File: src/rtl/seg_pair_capture_if.sv
// Symbol-in / result-out handshake bundle for seg_pair_capture.
// The master drives symbols and data_ready; the slave (the capture block) answers.
interface seg_pair_capture_if;
  logic [6:0] seg_in;
  logic       seg_valid;
  logic       seg_ready;
  logic [7:0] data;
  logic       data_valid;
  logic       data_ready;
  logic       err;

  modport master (
    output seg_in, seg_valid, data_ready,
    input  seg_ready, data, data_valid, err
  );

  modport slave (
    input  seg_in, seg_valid, data_ready,
    output seg_ready, data, data_valid, err
  );
endinterface

File: src/rtl/seg_pair_capture.sv
// Rebuilds a 0..100 value from a tens/units pair of active-low 7-segment symbols,
// with a per-pair idle timeout and a one-cycle err pulse for discarded pairs.
module seg_pair_capture #(
  parameter int unsigned TIMEOUT = 1000
) (
  input  logic             clk,
  input  logic             rst_n,
  seg_pair_capture_if.slave bus
);

  localparam logic [1:0]  ST_TENS    = 2'd0;
  localparam logic [1:0]  ST_UNI     = 2'd1;
  localparam logic [1:0]  ST_HOLD    = 2'd2;
  localparam logic [3:0]  SYM_BLANK  = 4'd10;
  localparam logic [3:0]  SYM_INV    = 4'd15;
  localparam logic [15:0] TIMEOUT_M1 = 16'(TIMEOUT - 1);

  // Pattern to symbol code: 0..9 digits, 10 blank, 15 anything unrecognised.
  function automatic logic [3:0] decode_seg(input logic [6:0] pat);
    logic [3:0] sym;
    case (pat)
      7'b0000001: sym = 4'd0;
      7'b1001111: sym = 4'd1;
      7'b0010010: sym = 4'd2;
      7'b0000110: sym = 4'd3;
      7'b1001100: sym = 4'd4;
      7'b0100100: sym = 4'd5;
      7'b0100000: sym = 4'd6;
      7'b0001111: sym = 4'd7;
      7'b0000000: sym = 4'd8;
      7'b0000100: sym = 4'd9;
      7'b1111111: sym = SYM_BLANK;
      default:    sym = SYM_INV;
    endcase
    return sym;
  endfunction

  logic [1:0]  r_state;
  logic [3:0]  r_tens;
  logic [15:0] r_cnt;
  logic [7:0]  r_data;
  logic        r_data_valid;
  logic        r_err;

  logic [1:0]  w_next_state;
  logic [3:0]  w_next_tens;
  logic [15:0] w_next_cnt;
  logic [7:0]  w_next_data;
  logic        w_next_data_valid;
  logic        w_next_err;

  logic        w_seg_ready;
  logic        w_xfer;
  logic [3:0]  w_sym;
  logic [7:0]  w_sum;
  logic        w_tens_digit;
  logic        w_sym_digit;

  // Ready comes only from the state register, so there is no input-to-output path.
  assign w_seg_ready  = (r_state != ST_HOLD);
  assign w_xfer       = bus.seg_valid & w_seg_ready;
  assign w_sym        = decode_seg(bus.seg_in);
  assign w_tens_digit = (r_tens <= 4'd9);
  assign w_sym_digit  = (w_sym <= 4'd9);
  assign w_sum        = ({4'd0, r_tens} * 8'd10) + {4'd0, w_sym};

  // Next-state, data and err decision for the pair FSM.
  always_comb begin
    w_next_state      = r_state;
    w_next_tens       = r_tens;
    w_next_cnt        = r_cnt;
    w_next_data       = r_data;
    w_next_data_valid = r_data_valid;
    w_next_err        = 1'b0;
    case (r_state)
      ST_TENS: begin
        if (w_xfer) begin
          if (w_sym == SYM_INV) begin
            w_next_err = 1'b1;
          end else begin
            w_next_tens  = w_sym;
            w_next_cnt   = 16'd0;
            w_next_state = ST_UNI;
          end
        end else begin
          w_next_state = ST_TENS;
        end
      end
      ST_UNI: begin
        // A transfer beats a timeout that lands on the same edge.
        if (w_xfer) begin
          if (w_tens_digit && w_sym_digit) begin
            w_next_data       = w_sum;
            w_next_data_valid = 1'b1;
            w_next_state      = ST_HOLD;
          end else if ((r_tens == SYM_BLANK) && (w_sym == SYM_BLANK)) begin
            w_next_data       = 8'd100;
            w_next_data_valid = 1'b1;
            w_next_state      = ST_HOLD;
          end else begin
            w_next_err   = 1'b1;
            w_next_state = ST_TENS;
          end
        end else if (r_cnt == TIMEOUT_M1) begin
          w_next_err   = 1'b1;
          w_next_state = ST_TENS;
        end else begin
          w_next_cnt = r_cnt + 16'd1;
        end
      end
      ST_HOLD: begin
        if (bus.data_ready) begin
          w_next_data_valid = 1'b0;
          w_next_state      = ST_TENS;
        end else begin
          w_next_state = ST_HOLD;
        end
      end
      default: begin
        w_next_data_valid = 1'b0;
        w_next_state      = ST_TENS;
      end
    endcase
  end

  // State and output registers.
  always_ff @(posedge clk or negedge rst_n) begin
    if (!rst_n) begin
      r_state      <= ST_TENS;
      r_tens       <= 4'd0;
      r_cnt        <= 16'd0;
      r_data       <= 8'd0;
      r_data_valid <= 1'b0;
      r_err        <= 1'b0;
    end else begin
      r_state      <= w_next_state;
      r_tens       <= w_next_tens;
      r_cnt        <= w_next_cnt;
      r_data       <= w_next_data;
      r_data_valid <= w_next_data_valid;
      r_err        <= w_next_err;
    end
  end

  assign bus.seg_ready  = w_seg_ready;
  assign bus.data       = r_data;
  assign bus.data_valid = r_data_valid;
  assign bus.err        = r_err;

endmodule
File: src/flat_wrapper.sv
// flat-port wrapper written by rule: the top's interface ports become plain ports
module seg_pair_capture_flat 
#(
  parameter int unsigned TIMEOUT = 1000
)
  (clk, rst_n, bus_seg_in, bus_seg_valid, bus_data_ready, bus_seg_ready, bus_data, bus_data_valid, bus_err);
  seg_pair_capture_if bus_i ();
  input  logic clk;
  input  logic rst_n;
  input wire logic [$bits(bus_i.seg_in)-1:0] bus_seg_in;
  input wire logic [$bits(bus_i.seg_valid)-1:0] bus_seg_valid;
  input wire logic [$bits(bus_i.data_ready)-1:0] bus_data_ready;
  output wire logic [$bits(bus_i.seg_ready)-1:0] bus_seg_ready;
  output wire logic [$bits(bus_i.data)-1:0] bus_data;
  output wire logic [$bits(bus_i.data_valid)-1:0] bus_data_valid;
  output wire logic [$bits(bus_i.err)-1:0] bus_err;
  assign bus_i.seg_in = bus_seg_in;
  assign bus_i.seg_valid = bus_seg_valid;
  assign bus_i.data_ready = bus_data_ready;
  assign bus_seg_ready = bus_i.seg_ready;
  assign bus_data = bus_i.data;
  assign bus_data_valid = bus_i.data_valid;
  assign bus_err = bus_i.err;
  seg_pair_capture #(.TIMEOUT(TIMEOUT)) u_core (.clk(clk), .rst_n(rst_n), .bus(bus_i));
endmodule
File: config.mk
export PLATFORM = ihp-sg13g2
export DESIGN_NAME = seg_pair_capture_flat
export DESIGN_NICKNAME = d
export VERILOG_FILES = /design/src/rtl/seg_pair_capture_if.sv /design/src/rtl/seg_pair_capture.sv /design/src/flat_wrapper.sv
export SDC_FILE = /design/constraint.sdc
export NUM_CORES = 1
export LEC_CHECK = 0
export BUFFER_PORTS_ARGS = -buffer_cell sg13g2_buf_2
export CORE_ASPECT_RATIO = 1.5
export CORE_MARGIN = 20
export CORE_UTILIZATION = 30
export DETAILED_ROUTE_END_ITERATION = 7
export PLACE_DENSITY = 0.57
export SLEW_MARGIN = 5
export SYNTH_ARGS = -nofsm -noshare
export SYNTH_HDL_FRONTEND = slang
export SYNTH_SLANG_ARGS = --single-unit
File: constraint.sdc
create_clock -name clk -period 2.05 [get_ports clk]
set_input_delay 0.41 -clock clk [delete_from_list [all_inputs] [get_ports clk]]
set_output_delay 0.41 -clock clk [all_outputs]
set_load 0.01 [all_outputs]
==> run summary, run 1 <==
Final Instance Area - 3960 sq um
largest net degree at the start of global routing - 9
Setup crit end kind - flop
HP Class - flop to flop
final HPWL from detailed placement - 5280 um
part of the Yosys area used for sequential elements - 0.411
post-synthesis cell count - 240
Detailed Route WL - 6750 um
post-synthesis mux area share - 0
fin. max-slew vios - 0
post-synthesis compound-gate area fraction - 0.113
die area - 23000 sq um
Leak - 510 nW
Port Buf Inserts - 20
commonest non-fill, non-tap cells in the layout - 31 x dfrbpq_1, 25 x buf_1, 23 x nor2_1, 20 x buf_2
max-fanout violation count - 0
Metal4 Usage GRT - 0
worst path required time - 2.14 ns
max_slew headroom - 0.843
setup ws final - 0.298 ns
CTS root buffer - buf_4
Netlist cell types - 35
Synth area leaders - dfrbpq_1 41%, xor2_1 6.7%, nor2_1 4.5%
vias in the first global route - 1747
cts hold-fix bufs - 0
I/O pins - 22
Worst-path clk slew - 0.04 ns
Max Cap Viol - 0
Hold WS - 0.283 ns
Clock Latency Late Sink - 0.22 ns
core area - 11900 sq um
Metal3 Track Usage GR - 0.0575
die height - 176 um
cts bufs inserted - 9
1st-pass router iterations - 4
# fillers - 804
Worst Path Max Fanout - 8
final hold vios - 0
initial antenna violation count - 0
busiest grt layer - Metal2
Pwr Density - 390 nW/um^2
largest family of logic cells by synthesized area - simple AND/OR/NAND/NOR gates
Metal2 usage - 0.123
commonest non-fill, non-tap cell in the layout - dfrbpq_1
RD Place Congestion - 0.509
Reg area - 1520 sq um
WL per Instance - 24.1 um
Critical Path AT - 1.85 ns
Tot GR Track Use - 0.0429
DP Worst Slack - 0.0749 ns
clk_skew - 0.00614 ns
Final period util - 0.855
DR iter-0 viols - 109
Die W - 131 um
nets@finish - 292
share of cells above drive strength 1 - 0.132
clk buf depth - 2
Synth-to-Final Area Change - 7.27%
Multi-input gate area - 1880 sq um
Syn. warnings - 1
post-synthesis xor/xnor area fraction - 0.0904
CTS tree - done
Placement Cell Area - 3830 sq um
starting density of the core - 0.309
Well Taps - 0
Top FF cell, synth - dfrbpq_1
Mean Syn Cell Area - 15.4 sq um
Yosys top cell by area - dfrbpq_1
critical path launch point type - input port
global route overflow - 0
Core Rows - 35
Ant. Diodes - 0
top cell type's share of synthesized area - 0.411
Max VDD drop - 1.76 mV
Least-Margin Pin Slew - 0.394 ns
post-route DRC violation count - 0
FF+latch count, synth - 31
Setup CP Type - input port to flop
via count - 1781
Syn Nets - 251
first-pass GRT wire length - 10900 um
clk sinks - 31
post-layout min period - 1.75 ns
antenna-violating nets left - 0
status - complete, no violations
setup TNS - 0 ns
postcts setup bufs - 0
Via density - 6.36
fmax - 0.571 GHz
CTS H-Tree Depth - 3
RSZ-0062 raised after global routing - no
Power, Total - 1.55 mW
Syn Std Cell Area - 3690 sq um
simple-gate share of the synthesized area - 0.305
Final setup viols - 0
post-cts resize count - 0
## where the power goes
group	switching, mW	internal [mW]
sequential	0.0379	0.898
combinational	0.175	0.131
clock	0.143	0.162
## cells by family after synthesis
| group | count (synthesis) |
|---|---|
| and+or+nand+nor | 118 |
| AOI/OAI and AO/OA | 41 |
| DFF | 31 |
| buffers and inverters | 26 |
| xor gates and xnor gates | 23 |
| other | 1 |
## stage by stage
step	utilization	instances
finish	0.332	280
detailed placement	0.321	270
floorplan	-	240
global route	0.332	280
CTS	0.332	280
global placement	0.321	270
## final cells by class
| class | count | area share |
|---|---|---|
| flip-flops and latches | 31 | 0.383 |
| clock inverters | 1 | 0.00137 |
| tie cells | 1 | 0.00183 |
| multi-input cells | 182 | 0.474 |
| inverters | 11 | 0.0151 |
| clock buffers | 9 | 0.0330 |
| repair buffers | 45 | 0.0916 |
## flip-flops by register name, summed over array words and instances, names as in the netlist
register               flops
u_core.bus.err             1
u_core.r_state             2
u_core.r_tens              4
u_core.bus.data            7
u_core.bus.data_valid      1
u_core.r_cnt              16
## final timing paths
check / cells past startpoint / slack [ns] / end / startpoint
worst max register to register: 9 / 0.53 / u_core.r_cnt[9]$_DFFE_PN0P_ / u_core.r_cnt[3]$_DFFE_PN0P_
min in group asynchronous: 1 / 0.39 / u_core.r_cnt[13]$_DFFE_PN0P_ / rst_n
worst max-delay path: 10 / 0.30 / u_core.r_cnt[9]$_DFFE_PN0P_ / bus_seg_in[4]
max in group asynchronous: 3 / 1.14 / u_core.bus.data[6]$_DFFE_PN0P_ / rst_n
worst min-delay path: 2 / 0.28 / u_core.bus.data[3]$_DFFE_PN0P_ / u_core.bus.data[3]$_DFFE_PN0P_
worst min register to register: 2 / 0.28 / u_core.bus.data[3]$_DFFE_PN0P_ / u_core.bus.data[3]$_DFFE_PN0P_
## cell usage after synthesis, types with 5 or more instances
library cell	n
nor3_1	8
dfrbpq_1	31
o21ai_1	17
a22oi_1	7
and3_1	5
xnor2_1	6
inv_1	11
a21oi_1	10
nand4_1	11
buf_1	5
nand3_1	15
nor2_1	23
xor2_1	17
buf_8	6
and2_1	8
nand2_1	17
nor4_1	6
## worst max-delay path, cell delays in order
cell and delay (ns):
buf_2 0.11, xor2_1 0.14, nand4_1 0.21, nand3_1 0.20, o21ai_1 0.12, a21oi_2 0.11, buf_1 0.16, nand4_1 0.19
xor2_1 0.14, nor2_1 0.06
## layer usage
metal,share of wire,wire length [um],vias to the layer above
Metal1,-,-,943
Metal2,0.57,3870,796
Metal3,0.39,2650,42
Metal4,0.033,221,0
Metal5,0,0,-
Note: power is estimated with default switching activity, not from simulation.
==> inputs of run 2 (changes only) <==
Settings changed: CORE_ASPECT_RATIO 1.5 to default.
==> run 2 against run 1 <==
- fmax fell by 1.3%
- largest power group unchanged
- register-to-register slack improved by 0.09 ns
- global-route usage barely moved
- combinational power fell by 1%
- die area fell by 0.80%
- cell count did not move
==> run summary, run 2 (synthesis results as in run 1) <==
Detailed Route WL - 6400 um (-5.2%)
Worst path depth - 12 (+2)
Max Cap Viol - 0 (unchanged)
Least-Margin Pin Slew - 0.260 ns (-0.134 ns)
Worst Path Max Fanout - 6 (-2)
starting density of the core - 0.316 (+0.00673)
Worst path slowest cell - nor2_1
fmax - 0.563 GHz (-1.3%)
cts hold-fix bufs - 0 (unchanged)
post-layout min period - 1.78 ns (+0.0228 ns)
HP Class - flop to flop
max reg flops - 16 (unchanged)
CP max stage delay - 0.19 ns (-0.02 ns)
share of cells above drive strength 1 - 0.139 (+0.00714)
Port Buf Inserts - 20 (unchanged)
Placement Cell Area - 3830 sq um (about the same)
vias in the first global route - 1819 (+4.1%)
Top delay family on crit path - simple AND/OR/NAND/NOR gates
Synth-to-Final Area Change - 7.37% (about the same)
critical-path cell list - buf_2 -> buf_1 -> xnor2_1 -> nand3_1 -> nand3_1 -> buf_1 -> or2_1 -> nand2_1 -> nor2_1 -> buf_1 -> nor2_1 -> a21oi_1
Well Taps - 0 (unchanged)
CTS root buffer - buf_4
antenna-violating nets left - 0 (unchanged)
RD Place Congestion - 0.482 (-5.2%)
Clock Latency Late Sink - 0.23 ns (about the same)
Core Rows - 28 (-20%)
die height - 151 um (-14%)
Inst Count DP - 270 (unchanged)
CP Launch Point - bus_seg_in[4]
I/O pins - 22 (unchanged)
status - complete, no violations
fin. max-slew vios - 0 (unchanged)
setup TNS - 0 ns (unchanged)
Leak - 494 nW (-3.1%)
worst reg2reg path depth - 9 (unchanged)
Tot GR Track Use - 0.0426 (-0.000270)
max_slew headroom - 0.896 (+0.0533)
Final period util - 0.866 (+0.0111)
Final setup viols - 0 (unchanged)
CTS H-Tree Depth - 3 (unchanged)
clk buf depth - 2 (unchanged)
max-fanout violation count - 0 (unchanged)
Reg2Reg Setup Slack - 0.62 ns (+0.09 ns)
clk sinks - 31 (unchanged)
most used cell, CP - buf_1
Die W - 151 um (+16%)
Metal2 Wirelength - 3350 um (-14%)
Worst setup endpoint - u_core.r_tens[3]$_DFFE_PN0P_
post-route DRC violation count - 0 (unchanged)
Top reg by flops - u_core.r_cnt
final HPWL from detailed placement - 4940 um (-6.5%)
commonest non-fill, non-tap cell in the layout - dfrbpq_1
DR top layer - Metal4
commonest non-fill, non-tap cells in the layout - 31 x dfrbpq_1, 23 x nor2_1, 23 x buf_1, 22 x buf_2
Worst-path clk slew - 0.04 ns (about the same)
via count - 1757 (-1.3%)
Via density - 6.28 (-1.3%)
final hold vios - 0 (unchanged)
worst path required time - 2.15 ns (about the same)
cts bufs inserted - 9 (unchanged)
Ant. Diodes - 0 (unchanged)
global route overflow - 0 (unchanged)
postcts setup bufs - 0 (unchanged)
nets@finish - 292 (unchanged)
Pwr Density - 388 nW/um^2 (-0.49%)
clk_skew - 0.00658 ns (+0.000447 ns)
Setup CP Type - input port to flop
CP Buf/Inv Count - 4 (+2)
Critical Path AT - 1.87 ns (+0.02 ns)
worst reg2reg startpoint - u_core.r_cnt[3]$_DFFE_PN0P_
post-cts resize count - 0 (unchanged)
first-pass GRT wire length - 10800 um (-0.47%)
CTS tree - done
die area - 22800 sq um (-0.80%)
Setup crit end kind - flop
DR iter-0 viols - 57 (-48%)
1st-pass router iterations - 4 (unchanged)
Hold WS - 0.283 ns (+0.0000750 ns)
WL per Instance - 22.9 um (-5.2%)
core area - 11700 sq um (-2.1%)
RSZ-0062 raised after global routing - no
Final Instance Area - 3970 sq um (about the same)
r2r endpoint - u_core.r_cnt[14]$_DFFE_PN0P_
largest net degree at the start of global routing - 9 (unchanged)
routed length on Metal3 - 2980 um (+12%)
DR WL Metal4 - 67 um (-70%)
initial antenna violation count - 0 (unchanged)
critical path launch point type - input port
Final Non-Filler Cells - 280 (unchanged)
Max VDD drop - 3.58 mV (+100%)
## run 2: where the power goes
| part | switching [mW] | internal (mW) | total [mW] |
|---|---|---|---|
| Sequential | 0.0368 | 0.898 | 0.935 |
| Clock | 0.142 | 0.161 | 0.304 |
| Combinational | 0.170 | 0.131 | 0.302 |
## run 2: how the worst min path moves through the flow
stage | from | to | slack (ns) | depth (start not counted)
after detailed placement | u_core.bus.data[4]$_DFFE_PN0P_ | u_core.bus.data[4]$_DFFE_PN0P_ | 0.28 | 2
after floorplan | u_core.bus.data[3]$_DFFE_PN0P_ | u_core.bus.data[3]$_DFFE_PN0P_ | 0.29 | 2
final | u_core.bus.data[4]$_DFFE_PN0P_ | u_core.bus.data[4]$_DFFE_PN0P_ | 0.28 | 2
after global placement | u_core.bus.data[3]$_DFFE_PN0P_ | u_core.bus.data[3]$_DFFE_PN0P_ | 0.28 | 2
after CTS | u_core.bus.data[4]$_DFFE_PN0P_ | u_core.bus.data[4]$_DFFE_PN0P_ | 0.29 | 2
after global routing | u_core.bus.data[4]$_DFFE_PN0P_ | u_core.bus.data[4]$_DFFE_PN0P_ | 0.31 | 2
## run 2: area by class of cell
cell class | count | area (sq um)
inverter | 11 | 59.9
fill | 785 | 7720
sequential | 31 | 1520
clock buffer | 9 | 131
tie | 1 | 7.26
multi-input combinational | 182 | 1880
clock inverter | 1 | 5.44
timing repair buffer | 45 | 367
## run 2: worst register-to-register path, stage by stage (launching register included)
cell and delay, ns:
dfrbpq_1 0.21, or4_1 0.22, nor4_1 0.19, a21oi_1 0.15
nand2_1 0.07, a21oi_2 0.12, buf_2 0.13, nand4_1 0.06
xor2_1 0.11, nor2_1 0.04
## run 2: routing by layer
layer / vias to the layer above / GRT usage
Metal5: - / 0
Metal4: 0 / 0
Metal3: 16 / 0.0707
Metal2: 798 / 0.103
Metal1: 943 / -
## run 2: stage by stage
| step | utilization | total power, mW | setup slack (ns) |
|---|---|---|---|
| floorplan | - | 1.20 | 0.372 |
| global placement | 0.328 | 1.25 | 0.0454 |
| CTS | 0.339 | 1.56 | 0.293 |
| detailed placement | 0.328 | 1.25 | 0.0582 |
| global route | 0.339 | 1.63 | 0.135 |
| finish | 0.339 | 1.54 | 0.275 |
==> inputs of run 3 (changes only) <==
Settings changed: MAX_ROUTING_LAYER from default to Metal4.
==> run 3 against run 2 <==
- sequential cell count unchanged
- sequential power about the same
- wire length decreased by 0.14%
- largest power group unchanged
==> run summary, run 3 (synthesis results as in run 1) <==
1st-pass router iterations - 4 (unchanged)
antenna-violating nets left - 0 (unchanged)
clk_skew - 0.00603 ns (-0.000554 ns)
Worst Path Max Fanout - 6 (unchanged)
Worst-path clk slew - 0.04 ns (about the same)
HP Class - flop to flop
first-pass GRT wire length - 10800 um (-0.13%)
DP Worst Slack - 0.0582 ns (unchanged)
I/O pins - 22 (unchanged)
Die W - 151 um (unchanged)
CTS H-Tree Depth - 3 (unchanged)
initial antenna violation count - 0 (unchanged)
cts hold-fix bufs - 0 (unchanged)
Final Instance Area - 3970 sq um (unchanged)
Synth-to-Final Area Change - 7.37% (unchanged)
max reg flops - 16 (unchanged)
final core occ - 0.339 (unchanged)
CTS root buffer - buf_4
post-layout min period - 1.76 ns (-0.0130 ns)
status - complete, no violations
Critical Path AT - 1.86 ns (about the same)
postcts setup bufs - 0 (unchanged)
Setup CP Type - input port to flop
final hold vios - 0 (unchanged)
post-cts resize count - 0 (unchanged)
Setup crit end kind - flop
Via density - 6.31 (+0.51%)
RD Place Congestion - 0.593 (+23%)
CTS tree - done
fmax - 0.568 GHz (+0.74%)
setup TNS - 0 ns (unchanged)
die area - 22800 sq um (unchanged)
Pwr Density - 388 nW/um^2 (about the same)
Placement Cell Area - 3830 sq um (unchanged)
Reg area - 1520 sq um (unchanged)
Max VDD drop - 3.57 mV (-0.20%)
max_slew headroom - 0.893 (-0.00369)
Detailed Route WL - 6390 um (-0.14%)
clk buf depth - 2 (unchanged)
worst path required time - 2.14 ns (about the same)
core area - 11700 sq um (unchanged)
Final period util - 0.860 (-0.00633)
setup ws final - 0.288 ns (+0.0130 ns)
commonest non-fill, non-tap cell in the layout - dfrbpq_1
WL per Instance - 22.8 um (-0.14%)
Max Cap Viol - 0 (unchanged)
clk sinks - 31 (unchanged)
max-fanout violation count - 0 (unchanged)
Least-Margin Pin Slew - 0.269 ns (+0.00926 ns)
global route overflow - 0 (unchanged)
share of cells above drive strength 1 - 0.139 (unchanged)
Port Buf Inserts - 20 (unchanged)
die height - 151 um (unchanged)
Inst Count DP - 270 (unchanged)
Top reg by flops - u_core.r_cnt
critical path launch point type - input port
via count - 1766 (+0.51%)
Ant. Diodes - 0 (unchanged)
Multi-input gate area - 1880 sq um (unchanged)
Tot GR Track Use - 0.0588 (+0.0162)
# fillers - 785 (unchanged)
Leak - 494 nW (unchanged)
nets@finish - 292 (unchanged)
DR iter-0 viols - 77 (+35%)
Clock Latency Late Sink - 0.22 ns (about the same)
starting density of the core - 0.316 (unchanged)
Final Non-Filler Cells - 280 (unchanged)
Core Rows - 28 (unchanged)
Final setup viols - 0 (unchanged)
RSZ-0062 raised after global routing - no
final HPWL from detailed placement - 4940 um (unchanged)
cts bufs inserted - 9 (unchanged)
Well Taps - 0 (unchanged)
largest net degree at the start of global routing - 9 (unchanged)
fin. max-slew vios - 0 (unchanged)
post-route DRC violation count - 0 (unchanged)
vias in the first global route - 1849 (+1.6%)
commonest non-fill, non-tap cells in the layout - 31 x dfrbpq_1, 23 x nor2_1, 23 x buf_1, 22 x buf_2
## run 3: power by group
group / internal, mW / total [mW] / switching (mW)
sequential: 0.898 / 0.935 / 0.0372
clock: 0.161 / 0.302 / 0.140
combinational: 0.131 / 0.304 / 0.172
total: 1.19 / 1.54 / 0.350
## run 3: cell type report
class / count / share of cell area
Clock buffer: 9 / 0.0329
Clock inverter: 1 / 0.00137
Inverter: 11 / 0.0151
Multi-Input combinational cell: 182 / 0.473
Sequential cell: 31 / 0.383
Tie cell: 1 / 0.00183
Timing Repair Buffer: 45 / 0.0924
## run 3: stage by stage
step | total power, mW | hold slack, ns
2_1_floorplan | 1.20 | 0.287
3_3_place_gp | 1.25 | 0.275
3_5_place_dp | 1.25 | 0.276
4_1_cts | 1.56 | 0.287
5_1_grt | 1.63 | 0.311
6_report | 1.54 | 0.283
## run 3: worst max-delay path: stages
cell     delay (ns)
buf_2          0.08
buf_1          0.13
xnor2_1        0.11
nand3_1        0.15
nand3_1        0.12
buf_1          0.13
or2_1          0.12
nand2_1        0.11
nor2_1         0.19
buf_1          0.17
nor2_1         0.05
a21oi_1        0.07
## run 3: layer usage
| metal | track usage | wire [um] | vias to the layer above |
|---|---|---|---|
| Metal3 | 0.0710 | 3020 | 18 |
| Metal1 | - | - | 941 |
| Metal4 | 0 | 55 | 0 |
| Metal5 | - | 0 | - |
| Metal2 | 0.102 | 3320 | 807 |
## run 3: path summary, 6_finish.rpt
check	start	depth (start not counted)	slack (ns)	endpoint
setup / recovery	bus_seg_in[4]	12	0.29	u_core.r_tens[3]$_DFFE_PN0P_
hold / removal	u_core.bus.data[4]$_DFFE_PN0P_	2	0.28	u_core.bus.data[4]$_DFFE_PN0P_
max in group asynchronous	rst_n	2	1.33	u_core.r_cnt[14]$_DFFE_PN0P_
hold reg to reg	u_core.bus.data[4]$_DFFE_PN0P_	2	0.28	u_core.bus.data[4]$_DFFE_PN0P_
min in group asynchronous	rst_n	1	0.42	u_core.r_cnt[0]$_DFFE_PN0P_
setup reg to reg	u_core.r_cnt[3]$_DFFE_PN0P_	9	0.62	u_core.r_cnt[14]$_DFFE_PN0P_
